[config.mk]
export PLATFORM = asap7
export DESIGN_NAME = dff_init_sequencer
export DESIGN_NICKNAME = d
export VERILOG_FILES = /design/src/rtl/dff_init_sequencer_pkg.sv /design/src/rtl/dff_init_sequencer.sv
export SDC_FILE = /design/constraint.sdc
export NUM_CORES = 1
export LEC_CHECK = 0
export ABC_CLOCK_PERIOD_IN_PS = 208
export BUFFER_PORTS_ARGS = -buffer_cell BUFx4_ASAP7_75t_R
export CORE_AREA = 1 1 7.9 8.1
export CORNER = BC
export DETAILED_ROUTE_END_ITERATION = 7
export DIE_AREA = 0 0 8.9 9.1
export HOLD_SLACK_MARGIN = 2.0
export PLACE_DENSITY = 0.8
export SYNTH_ARGS = -nofsm -noshare
export SYNTH_HDL_FRONTEND = slang
export SYNTH_SLANG_ARGS = --single-unit
[constraint.sdc]
# times in ps, capacitances in fF
create_clock -name iClock -period 208 [get_ports iClock]
set_input_delay 10.4 -clock iClock [delete_from_list [all_inputs] [get_ports iClock]]
set_output_delay 10.4 -clock iClock [all_outputs]
set_load 2 [all_outputs]
[src/rtl/dff_init_sequencer_pkg.sv]
// Shared types and constants for the flip-flop bank init sequencer.
package dff_init_sequencer_pkg;

  typedef logic [1:0] state_t;

  localparam state_t ST_IDLE   = 2'd0;
  localparam state_t ST_ASSERT = 2'd1;
  localparam state_t ST_GAP    = 2'd2;
  localparam state_t ST_DONE   = 2'd3;

  // Inactive level of one flip-flop's control pair: clear is active-low, preset active-high.
  typedef struct packed {
    logic reset_n;
    logic preset;
  } line_pair_t;

  localparam line_pair_t INIT_IDLE_LINES = '{reset_n: 1'b1, preset: 1'b0};

endpackage

[src/rtl/dff_init_sequencer.sv]
// Walks a bank of async preset/clear flip-flops one at a time, driving each
// to its latched target value with a programmable hold and a quiet gap.
module dff_init_sequencer
  import dff_init_sequencer_pkg::*;
#(
  parameter int NUM_REGS    = 8,
  parameter int HOLD_CYCLES = 4,
  parameter int GAP_CYCLES  = 2
) (
  input  logic                                            iClock,
  input  logic                                            iReset,
  input  logic                                            iStart,
  input  logic [NUM_REGS-1:0]                             iPattern,
  input  logic                                            iAbort,
  output logic [NUM_REGS-1:0]                             oRegReset,
  output logic [NUM_REGS-1:0]                             oRegPreset,
  output logic [((NUM_REGS > 1) ? $clog2(NUM_REGS) : 1)-1:0] oIndex,
  output logic                                            oBusy,
  output logic                                            oDone
);

  localparam int IDX_W   = (NUM_REGS > 1) ? $clog2(NUM_REGS) : 1;
  localparam int CNT_MAX = (HOLD_CYCLES > GAP_CYCLES) ? HOLD_CYCLES : GAP_CYCLES;
  localparam int CNT_W   = $clog2(CNT_MAX + 1);

  localparam logic [CNT_W-1:0]    HOLD_LAST    = CNT_W'(HOLD_CYCLES - 1);
  localparam logic [CNT_W-1:0]    GAP_LAST     = CNT_W'((GAP_CYCLES > 0) ? GAP_CYCLES - 1 : 0);
  localparam logic [IDX_W-1:0]    LAST_IDX     = IDX_W'(NUM_REGS - 1);
  localparam logic [NUM_REGS-1:0] IDLE_RESET   = {NUM_REGS{INIT_IDLE_LINES.reset_n}};
  localparam logic [NUM_REGS-1:0] IDLE_PRESET  = {NUM_REGS{INIT_IDLE_LINES.preset}};

  state_t              state_q, state_d;
  logic [IDX_W-1:0]    idx_q, idx_d;
  logic [CNT_W-1:0]    cnt_q, cnt_d;
  logic [NUM_REGS-1:0] pattern_q, pattern_d;

  logic [NUM_REGS-1:0] reg_reset_q, reg_reset_d;
  logic [NUM_REGS-1:0] reg_preset_q, reg_preset_d;
  logic [IDX_W-1:0]    index_q, index_d;
  logic                busy_q, busy_d;
  logic                done_q, done_d;

  always_comb begin
    // NOTE: every signal gets a default before the case so no path leaves it unassigned (no latch).
    state_d   = state_q;
    idx_d     = idx_q;
    cnt_d     = cnt_q;
    pattern_d = pattern_q;
    case (state_q)
      ST_IDLE: begin
        if (iStart) begin
          pattern_d = iPattern;
          idx_d     = '0;
          cnt_d     = '0;
          state_d   = ST_ASSERT;
        end
      end
      ST_ASSERT: begin
        // Abort wins over counter expiry in the same cycle.
        if (iAbort) begin
          state_d = ST_IDLE;
        end else if (cnt_q == HOLD_LAST) begin
          cnt_d = '0;
          if (GAP_CYCLES > 0)          state_d = ST_GAP;
          else if (idx_q == LAST_IDX)  state_d = ST_DONE;
          else                         idx_d   = idx_q + IDX_W'(1);
        end else begin
          cnt_d = cnt_q + CNT_W'(1);
        end
      end
      ST_GAP: begin
        if (iAbort) begin
          state_d = ST_IDLE;
        end else if (cnt_q == GAP_LAST) begin
          cnt_d = '0;
          if (idx_q == LAST_IDX) begin
            state_d = ST_DONE;
          end else begin
            idx_d   = idx_q + IDX_W'(1);
            state_d = ST_ASSERT;
          end
        end else begin
          cnt_d = cnt_q + CNT_W'(1);
        end
      end
      ST_DONE: state_d = ST_IDLE;
      default: state_d = ST_IDLE;
    endcase
  end

  // Outputs are decoded from the current state and registered, so the bank
  // only ever sees flop outputs.
  always_comb begin
    reg_reset_d  = IDLE_RESET;
    reg_preset_d = IDLE_PRESET;
    if (state_q == ST_ASSERT) begin
      if (pattern_q[idx_q]) reg_preset_d[idx_q] = 1'b1;
      else                  reg_reset_d[idx_q]  = 1'b0;
    end
    busy_d  = (state_q == ST_ASSERT) || (state_q == ST_GAP);
    done_d  = (state_q == ST_DONE);
    index_d = idx_q;
  end

  always_ff @(posedge iClock) begin
    // NOTE: sequential state uses non-blocking assignments so every flop samples pre-edge values.
    if (!iReset) begin
      state_q      <= ST_IDLE;
      idx_q        <= '0;
      cnt_q        <= '0;
      pattern_q    <= '0;
      reg_reset_q  <= IDLE_RESET;
      reg_preset_q <= IDLE_PRESET;
      index_q      <= '0;
      busy_q       <= 1'b0;
      done_q       <= 1'b0;
    end else begin
      state_q      <= state_d;
      idx_q        <= idx_d;
      cnt_q        <= cnt_d;
      pattern_q    <= pattern_d;
      reg_reset_q  <= reg_reset_d;
      reg_preset_q <= reg_preset_d;
      index_q      <= index_d;
      busy_q       <= busy_d;
      done_q       <= done_d;
    end
  end

  assign oRegReset  = reg_reset_q;
  assign oRegPreset = reg_preset_q;
  assign oIndex     = index_q;
  assign oBusy      = busy_q;
  assign oDone      = done_q;

endmodule

==> key figures, run 1 <==
Detailed routing
  – Via density: 5.62
  – Routed Antenna Nets: 0
  – Drt initial violations: 25
  – M2 wire length: 132 um
  – Drt pass-1 iters: 2
  – M4 WL post-DR: 48 um
  – Routed WL: 352 um
  – DRC errors left: 0
  – Routed WL per cell: 1.25 um
  – Via count: 1580
  – DR WL M3: 158 um

Clock network
  – Clock slew at reported path FFs: 24 ps
  – Clock Path Buffers: 2
  – H-Tree Depth: 2
  – # resized after CTS: 0
  – Setup bufs post-CTS: 0
  – # hold bufs at CTS: 9
  – Clock root cell: BUFx2
  – CTS tree: built
  – CTS sink count: 37
  – CTS buffer count: 5
  – Worst skew pair latency: 38 ps

Floorplan
  – Num rows: 26
  – # IOs: 33
  – Die width: 8.90 um
  – Core area: 48.1 sq um
  – Starting Density: 48.6%
  – Die area: 81.0 sq um
  – Die Y: 9.10 um

Min path
  – Hold Path End: pattern_q[7]
  – Hold path cells: 3
  – Hold path startpoint: iPattern[7]
  – Hold Crit Class: input pin to register

Worst setup path
  – Worst Setup End Kind: register
  – Path depth of the worst reg2reg path: 5
  – Crit path required time: 239 ps
  – Setup slack, reg-to-reg: 22 ps
  – Reg2Reg Capture Point: idx_q[1]
  – CP peak stage delay: 62 ps
  – CP Cell Sequence: XOR2x2 -> NAND2x1 -> OA211x2 -> AND3x1 -> OA31x2
  – Crit Path Class: register to register
  – Buf/Inv on CP: 0
  – CP arrival: 217 ps
  – Crit path max-delay family: flip-flops
  – CP Launch Type: register
  – Beginning of the worst register-to-register path: state_q[1]
  – CP max FO: 7
  – Crit-path slowest cell: DFFHQNx1
  – Critical path depth: 5

Synthesis
  – Post-Syn Nets: 197
  – Most frequent cells after synthesis: DFFHQNx1, INVx1, AND3x1, NAND2x1, OA211x2
  – Synth Area per Inst: 0.127 sq um
  – Synth Warn #: 1
  – Synth top area cells: DFFHQNx1, OA211x2, INVx1
  – Flops & latches, synth: 37
  – Share of the synthesized area in the top cell type: 46.1%
  – Fraction of registers with async set/reset: 0%
  – Largest area contributor in the netlist: DFFHQNx1
  – Library cells used by synthesis: 25
  – Register area share after synthesis: 46.1%
  – Mapped cell area: 23.4 sq um
  – Top-count cell post-synth: DFFHQNx1
  – Ys flop type: DFFHQNx1
  – Cells after Synth: 185

Cells and area
  – Nets: 242
  – Share of cells above drive strength 1: 41.0%
  – Synthesis-to-finish area growth: 24.8%
  – Fin cells: 281
  – Fillers: 274
  – Antenna cells: 0

Timing
  – Fin. max-slew vios: 0
  – Relative slew slack: 77.8%
  – Worst-Margin Slew: 71.0 ps
  – Fmax: 5370 MHz
  – Setup violations, final: 0
  – Skew final: 3.43 ps
  – Setup TNS Final: 0 ps
  – Hold Vio Cnt, Final: 0
  – Period utilization: 89.5%
  – RSZ-0062 raised after global routing: false
  – Tmin final: 186 ps

GRT
  – Pin count of the biggest net entering global routing: 25
  – Total grt overflow: 0
  – Vias in the first global route: 1498
  – Total GRT Usage: 5.90%
  – First-pass GRT wire length: 604 um

Placement
  – Placed Cells: 266
  – PortBufs: 32
  – Placer Congestion: 0.479
  – Placed wire-length estimate: 268 um

Outcome
  – Outcome: completed

Power
  – Power Density: 16500 mW/mm^2
  – Maximum vdd drop: 3.16 mV
  – Leakage dissipation: 0.0195 uW
  – Tot Pwr: 484 uW

Flow run
  – Max-Cap Viols: 0
metrics by stage:
step	utilization, %	hold slack (ps)	setup WS (ps)	area, sq um
2_1_floorplan	-	21.5	33.5	23.4
3_3_place_gp	58.1	38.2	22.0	28.0
3_5_place_dp	58.1	38.3	19.0	28.0
4_1_cts	60.7	6.62	21.5	29.2
5_1_grt	60.7	4.96	18.0	29.2
6_report	60.7	7.35	21.9	29.2
flip-flops by register name (all words and copies together), names as in the netlist:
register	cells
idx_q	3
oRegPreset	8
oIndex	3
state_q	2
oBusy	1
oRegReset	8
pattern_q	8
oDone	1
cnt_q	3
power by group:
| part | leakage [uW] | internal (uW) | switching (uW) |
|---|---|---|---|
| clock | 0.000446 | 64.9 | 81.0 |
| sequential | 0.00574 | 275 | 4.69 |
| combinational | 0.0134 | 31.9 | 26.2 |
cell type report:
cell class / instances / area, sq um / area share, %
Clock buffer: 6 / 0.598 / 2.05
Inverter: 33 / 1.47 / 5.04
Multi-Input combinational cell: 104 / 10.2 / 35.0
Sequential cell: 37 / 10.8 / 36.9
Tap cell: 52 / 1.52 / 5.19
Timing Repair Buffer: 49 / 4.62 / 15.8
worst max path at each step:
stage / start / endpoint / slack [ps]
4_1_cts: state_q[1] / idx_q[1] / 22
6_report: state_q[1] / idx_q[1] / 22
5_1_grt: state_q[1] / idx_q[1] / 18
2_1_floorplan: cnt_q[1] / idx_q[1] / 34
3_3_place_gp: state_q[1] / idx_q[1] / 22
3_5_place_dp: state_q[1] / idx_q[1] / 19
placed cells by master, fill, tap and decap left out, types with 6 or more instances in the layout:
cell	n
AND3x1	15
BUFx2	14
INVx1	32
BUFx3	8
BUFx4	32
AND2x2	11
OR3x1	6
NAND2x1	15
NOR2x1	8
OA21x2	6
DFFHQNx1	37
OA211x2	15
AO21x1	7
routing by layer:
metal | track usage (%) | part of all wire [%]
M3 | 11.0 | 45
M2 | 12.3 | 38
M6 | 0 | 0
M4 | 3.29 | 14
M7 | 0 | 0
M5 | 2.44 | 3.7
worst reg2reg max path, stage by stage, from the launching register on:
cell and delay [ps]:
DFFHQNx1 62, XOR2x2 36, NAND2x1 15, OA211x2 28, AND3x1 21, OA31x2 19
cell families (layout without fill, tap and decap cells):
| kind of cell | count (synthesis) | after routing | synth area share [%] |
|---|---|---|---|
| buffers and inverters | 44 | 88 | 10.3 |
| AOI/OAI and AO/OA | 34 | 34 | 16.2 |
| and+or+nand+nor | 68 | 68 | 26.0 |
| xor gates and xnor gates | 2 | 2 | 1.43 |
| DFF | 37 | 37 | 46.1 |
(Power assumes the default switching activity.)
==> inputs of run 2 (changes only) <==
--- a/config.mk
+++ b/config.mk
@@ -5,14 +5,17 @@
 export SDC_FILE = /design/constraint.sdc
 export NUM_CORES = 1
 export LEC_CHECK = 0
+export ABC_AREA = 1
 export ABC_CLOCK_PERIOD_IN_PS = 208
 export BUFFER_PORTS_ARGS = -buffer_cell BUFx4_ASAP7_75t_R
-export CORE_AREA = 1 1 7.9 8.1
+export CORE_AREA = 1 1 8.2 8.4
 export CORNER = BC
+export CTS_BUF_LIST = BUFx8_ASAP7_75t_R
 export DETAILED_ROUTE_END_ITERATION = 7
-export DIE_AREA = 0 0 8.9 9.1
+export DIE_AREA = 0 0 9.2 9.4
 export HOLD_SLACK_MARGIN = 2.0
 export PLACE_DENSITY = 0.8
+export REMOVE_ABC_BUFFERS = 1
 export SYNTH_ARGS = -nofsm -noshare
 export SYNTH_HDL_FRONTEND = slang
 export SYNTH_SLANG_ARGS = --single-unit
==> run 2 against run 1 <==
- highest routed layer unchanged
- critical path type unchanged
- clock skew shrank 0.75 ps
- wire length grew 9.4%
- count of clock-buffer cells in the layout unchanged
- combinational power is 110% higher
- sequential cell count unchanged
- fmax increased by 2.2%
- clock power grew 50%
- critical endpoint is now state_q[0]
==> key figures, run 2 <==
Timing
  – RSZ-0062 raised after global routing: false
  – Period utilization: 87.5% (-1.9 points)
  – Hold Vio Cnt, Final: 0 (unchanged)
  – Skew final: 2.69 ps (-0.746 ps)
  – Worst-Margin Slew: 66.3 ps (-4.63 ps)
  – Setup TNS Final: 0 ps (unchanged)
  – Fmax: 5490 MHz (+2.2%)
  – Relative slew slack: 79.3% (+1.4 points)
  – Setup violations, final: 0 (unchanged)
  – Fin. max-slew vios: 0 (unchanged)
  – Tmin final: 182 ps (-4.04 ps)

Worst setup path
  – Worst Setup End Kind: register
  – CP Cell Sequence: INVx5 -> NOR2x2 -> OAI21x1 -> AOI21x1 -> OAI21x1 -> AOI21x1 -> BUFx2
  – Crit path required time: 239 ps (about the same)
  – Beginning of the worst register-to-register path: state_q[0]
  – Crit-path slowest cell: DFFHQNx1
  – CP Launch Type: register
  – CP arrival: 213 ps (-4 ps)
  – Crit Path Class: register to register
  – CP max FO: 8 (+1)
  – CP startpoint: state_q[0]
  – CP peak stage delay: 60 ps (about the same)

Power
  – Power Density: 19800 mW/mm^2 (+20%)
  – Leakage dissipation: 0.0209 uW (+7.0%)
  – Maximum vdd drop: 4.05 mV (+28%)
  – Tot Pwr: 639 uW (+32%)

Clock network
  – Worst skew pair latency: 37 ps (about the same)
  – CTS tree: built
  – # resized after CTS: 0 (unchanged)
  – Clock Path Buffers: 2 (unchanged)
  – CTS sink count: 37 (unchanged)
  – Clock slew at reported path FFs: 13 ps (-11 ps)
  – CTS buffer count: 5 (unchanged)
  – Setup bufs post-CTS: 0 (unchanged)
  – H-Tree Depth: 2 (unchanged)
  – # hold bufs at CTS: 10 (+1)
  – Clock root cell: BUFx8

Cells and area
  – Synthesis-to-finish area growth: 24.3%
  – Antenna cells: 0 (unchanged)
  – Layout Utilization: 62.1% (+1.5 points)
  – Commonest non-fill, non-tap cells in the layout: INVx1, DFFHQNx1, BUFx4
  – Most common library cell in the layout ignoring fill and taps: INVx1
  – Post-route cell area: 32.3 sq um (+11%)
  – Fin cells: 316 (+12%)
  – Share of cells above drive strength 1: 31.7% (-9.4 points)
  – Nets: 274 (+13%)

Synthesis
  – Share of the synthesized area in the top cell type: 41.5% (-4.6 points)
  – Cells after Synth: 216 (+17%)
  – Fraction of registers with async set/reset: 0% (unchanged)
  – Mapped cell area: 26.0 sq um (+11%)
  – Top-count cell post-synth: INVx1
  – Library cells used by synthesis: 21 (-16%)
  – Synth top area cells: DFFHQNx1, NAND2x1, INVx1
  – Flops & latches, synth: 37 (unchanged)
  – Register area share after synthesis: 41.5% (-4.6 points)
  – Synth Area per Inst: 0.120 sq um (-5.0%)
  – Most frequent cells after synthesis: INVx1, DFFHQNx1, NAND2x1
  – Synth Warn #: 1 (unchanged)
  – Ys flop type: DFFHQNx1
  – Largest area contributor in the netlist: DFFHQNx1

Flow run
  – Max-Cap Viols: 0 (unchanged)

Floorplan
  – # IOs: 33 (unchanged)
  – Starting Density: 50.0% (+1.4 points)
  – Num rows: 27 (+3.8%)
  – Die width: 9.20 um (+3.4%)
  – Die Y: 9.40 um (+3.3%)
  – Core area: 52.0 sq um (+7.9%)
  – Die area: 86.5 sq um (+6.8%)

GRT
  – Total grt overflow: 0 (unchanged)
  – Vias in the first global route: 1618 (+8.0%)
  – Pin count of the biggest net entering global routing: 16 (-36%)
  – First-pass GRT wire length: 660 um (+9.3%)
  – M4 Use GR: 2.52% (-0.77 points)
  – Grt peak-use layer: M2
  – Total GRT Usage: 5.88% (-0.019 points)
  – GR Layer Usage M3: 12.0% (+1.0 points)
  – GR Util M2: 12.0% (-0.24 points)

Min path
  – Hold Crit Class: input pin to register
  – Hold path startpoint: iReset

Placement
  – Placed wire-length estimate: 303 um (+13%)
  – Placed inst area: 30.5 sq um (+9.0%)
  – Placer Congestion: 0.497 (+3.8%)
  – PortBufs: 32 (unchanged)
  – Placed Cells: 299 (+12%)

Detailed routing
  – Via count: 1657 (+4.9%)
  – DRC errors left: 0 (unchanged)
  – Drt initial violations: 28 (+12%)
  – Routed WL: 385 um (+9.4%)
  – Via density: 5.24 (-6.7%)
  – Drt pass-1 iters: 2 (unchanged)
  – Routed Antenna Nets: 0 (unchanged)
  – Routed WL per cell: 1.22 um (-2.7%)

Outcome
  – Outcome: completed
[run 2: cell count changes after synthesis, sizes merged, moves of 4 or more]
cell,delta
NAND2,+16
NOR2,+10
OA21,+11
NAND3,+7
AOI21,+12
INV,+21
BUF,-4
AND2,-9
OR4,-5
OAI21,+11
AND3,-4
OR3,-6
AND4,-5
OA211,-15
[run 2: where the power goes]
part	total, uW	internal (uW)	switching, uW
Sequential	297	288	8.83
Combinational	124	52.0	71.7
Clock	219	131	87.4
[run 2: worst paths after layout]
check	to	slack [ps]	depth (start not counted)
max reg2reg	state_q[0]	26	7
max	state_q[0]	26	7
min	cnt_q[0]	4	2
min reg2reg	cnt_q[0]	49	2
[run 2: cells by family (layout without fill, tap and decap cells)]
| kind of cell | Yosys count | in the layout | share of synthesized area, % |
|---|---|---|---|
| buffers and inverters | 61 | 107 | 12.6 |
| AND/OR/NAND/NOR | 71 | 71 | 26.4 |
| flip-flops | 37 | 37 | 41.5 |
| AO/OA/AOI/OAI | 47 | 47 | 19.5 |
[run 2: per-stage QoR]
stage	hold slack, ps	setup WS [ps]
CTS	3.77	26.0
global route	4.09	19.3
finish	3.55	26.0
floorplan	9.15	14.9
detailed placement	33.0	22.6
global placement	32.9	25.6
[run 2: area by class of cell]
cell class / count / area [sq um]
timing repair buffer: 46 / 4.34
fill: 303 / 19.7
inverter: 54 / 2.58
multi-input combinational: 118 / 11.9
tap: 54 / 1.57
clock inverter: 1 / 0.0437
clock buffer: 6 / 1.05
sequential: 37 / 10.8
[run 2: per-layer routing]
layer,wire length [um],vias to the layer above
M2,161,847
M3,187,54
M7,0,-
M5,14,0
M6,0,0
M1,-,742
M4,21,14
[run 2: critical path: cells and delay by family, from the launching register on]
| kind | cells | cell delay (ps) |
|---|---|---|
| compound gates | 4 | 69 |
| simple gates | 1 | 20 |
| buf+inv | 2 | 25 |
| flops | 1 | 60 |
==> inputs of run 3 (changes only) <==
--- a/config.mk
+++ b/config.mk
@@ -10,7 +10,7 @@
 export BUFFER_PORTS_ARGS = -buffer_cell BUFx4_ASAP7_75t_R
 export CORE_AREA = 1 1 8.2 8.4
 export CORNER = BC
-export CTS_BUF_LIST = BUFx8_ASAP7_75t_R
+export CTS_BUF_LIST = BUFx2_ASAP7_75t_R
 export DETAILED_ROUTE_END_ITERATION = 7
 export DIE_AREA = 0 0 9.2 9.4
 export HOLD_SLACK_MARGIN = 2.0
==> run 3 against run 2 <==
- non-clock buffer count rose by 9
- sequential power about the same
- critical path depth did not move
- combinational power about the same
- sequential share of layout area is 0.060 points lower
- worst setup slack worse by 1.7 ps
- critical endpoint unchanged
==> key figures, run 3 (same netlist as run 2, synthesis figures left out) <==
Placement
  – Placer Congestion: 0.497 (unchanged)
  – Placed wire-length estimate: 303 um (unchanged)
  – PortBufs: 32 (unchanged)

Clock network
  – Clock root cell: BUFx2
  – CTS buffer count: 5 (unchanged)
  – H-Tree Depth: 2 (unchanged)
  – Worst skew pair latency: 39 ps (+2 ps)
  – CTS sink count: 37 (unchanged)
  – Clock Path Buffers: 2 (unchanged)
  – Setup bufs post-CTS: 0 (unchanged)
  – CTS tree: built
  – # resized after CTS: 0 (unchanged)
  – Clock slew at reported path FFs: 26 ps (+13 ps)

Timing
  – Period utilization: 88.3% (+0.80 points)
  – Fmax: 5440 MHz (-0.91%)
  – Setup violations, final: 0 (unchanged)
  – Worst-Margin Slew: 66.2 ps (-0.0831 ps)
  – Tmin final: 184 ps (+1.67 ps)
  – Fin. max-slew vios: 0 (unchanged)
  – WHS: 9.01 ps (+5.46 ps)
  – Relative slew slack: 79.3% (about the same)
  – Setup TNS Final: 0 ps (unchanged)
  – Skew final: 4.29 ps (+1.61 ps)
  – Hold Vio Cnt, Final: 0 (unchanged)
  – RSZ-0062 raised after global routing: false

Worst setup path
  – Reg2Reg Capture Point: state_q[0]
  – Setup slack, reg-to-reg: 24 ps (-2 ps)
  – Path depth of the worst reg2reg path: 7 (unchanged)
  – Crit path required time: 241 ps (+2 ps)
  – CP Launch Type: register
  – Beginning of the worst register-to-register path: state_q[0]
  – Crit Path Class: register to register
  – Worst Setup End Kind: register
  – CP max FO: 8 (unchanged)
  – CP arrival: 217 ps (+4 ps)

Cells and area
  – Nets: 283 (+3.3%)
  – Share of cells above drive strength 1: 34.3% (+2.6 points)
  – Most common library cell in the layout ignoring fill and taps: INVx1
  – Fillers: 308 (+1.7%)
  – Antenna cells: 0 (unchanged)
  – Synthesis-to-finish area growth: 24.5%
  – Commonest non-fill, non-tap cells in the layout: INVx1, DFFHQNx1, BUFx4

Power
  – Maximum vdd drop: 3.46 mV (-15%)
  – Power Density: 16900 mW/mm^2 (-15%)
  – Leakage dissipation: 0.0207 uW (-1.2%)

Detailed routing
  – Drt initial violations: 26 (-7.1%)
  – Routed Antenna Nets: 0 (unchanged)
  – M2 wire length: 162 um (+0.62%)
  – Via count: 1714 (+3.4%)
  – Via density: 5.27 (+0.58%)
  – DRC errors left: 0 (unchanged)
  – DR WL M3: 189 um (+1.1%)
  – Routed WL: 392 um (+1.8%)
  – Routed WL per cell: 1.21 um (-1.0%)
  – Drt pass-1 iters: 2 (unchanged)
  – M4 WL post-DR: 24 um (+14%)

Outcome
  – Outcome: completed

GRT
  – First-pass GRT wire length: 676 um (+2.4%)
  – Pin count of the biggest net entering global routing: 16 (unchanged)
  – Vias in the first global route: 1659 (+2.5%)
  – Total grt overflow: 0 (unchanged)
  – Total GRT Usage: 6.10% (+0.22 points)

Min path
  – Hold Crit Class: input pin to register
  – Hold Path End: state_q[1]
  – Hold path startpoint: iAbort
  – Hold path cells: 5 (+3)

Floorplan
  – Num rows: 27 (unchanged)
  – Starting Density: 50.0% (unchanged)
  – # IOs: 33 (unchanged)
  – Die area: 86.5 sq um (unchanged)
  – Die width: 9.20 um (unchanged)
  – Die Y: 9.40 um (unchanged)
  – Core area: 52.0 sq um (unchanged)

Flow run
  – Max-Cap Viols: 0 (unchanged)
-- run 3: cell count changes in the layout (fill, tap and decap cells not counted), sizes merged --
cell / before / now
BUF: 52 / 61
-- run 3: timing repair --
action                                  in CTS  in global routing
hold endpoints to repair                    14                  0
endpoints found under the setup margin       0                  0
hold buffers                                19                  0
-- run 3: where the power goes --
part / leakage [uW] / internal (uW) / switching [uW]
logic: 0.0146 / 54.8 / 72.7
clock network: 0.000294 / 40.3 / 84.4
registers: 0.00573 / 285 / 8.84
-- run 3: how the worst max path moves through the flow --
stage	start	endpoint	slack (ps)	cells after the start
2_1_floorplan	idx_q[0]	oRegPreset[0]	15	6
3_3_place_gp	state_q[0]	cnt_q[0]	26	7
3_5_place_dp	state_q[0]	cnt_q[0]	23	7
4_1_cts	state_q[0]	state_q[0]	24	7
5_1_grt	state_q[0]	state_q[0]	17	7
6_report	state_q[0]	state_q[0]	24	7
-- run 3: worst max-delay path, cell delays in order (launching register included) --
cell and delay [ps]:
DFFHQNx1 63, INVx5 10, NOR2x2 20, OAI21x1 27, AOI21x1 21, OAI21x1 11, AOI21x1 10, BUFx2 15
-- run 3: layout make-up --
cell class	instances	area [sq um]	area share, %
multi-input combinational	118	11.9	36.8
sequential	37	10.8	33.3
timing repair buffer	55	5.00	15.5
inverter	54	2.58	7.98
tap	54	1.57	4.87
clock buffer	6	0.437	1.35
clock inverter	1	0.0583	0.180
-- run 3: metal layers --
metal | up-vias | global-route usage, % | share of wire [%]
M4 | 15 | 2.47 | 6.1
M3 | 63 | 12.5 | 48
M6 | 0 | 0 | 0
M5 | 0 | 2.64 | 4.1
M1 | 760 | - | -
M2 | 876 | 12.1 | 41
M7 | - | 0 | 0
-- run 3: per-stage QoR --
stage	total power, uW	worst slack [ps]	util, %	std cells	cell area, sq um
2_1_floorplan	402	14.9	-	209	25.3
4_1_cts	551	24.2	62.3	325	32.4
3_5_place_dp	424	22.6	58.6	299	30.5
6_report	546	24.3	62.3	325	32.4
3_3_place_gp	423	25.6	58.6	299	30.5
5_1_grt	563	17.3	62.3	325	32.4
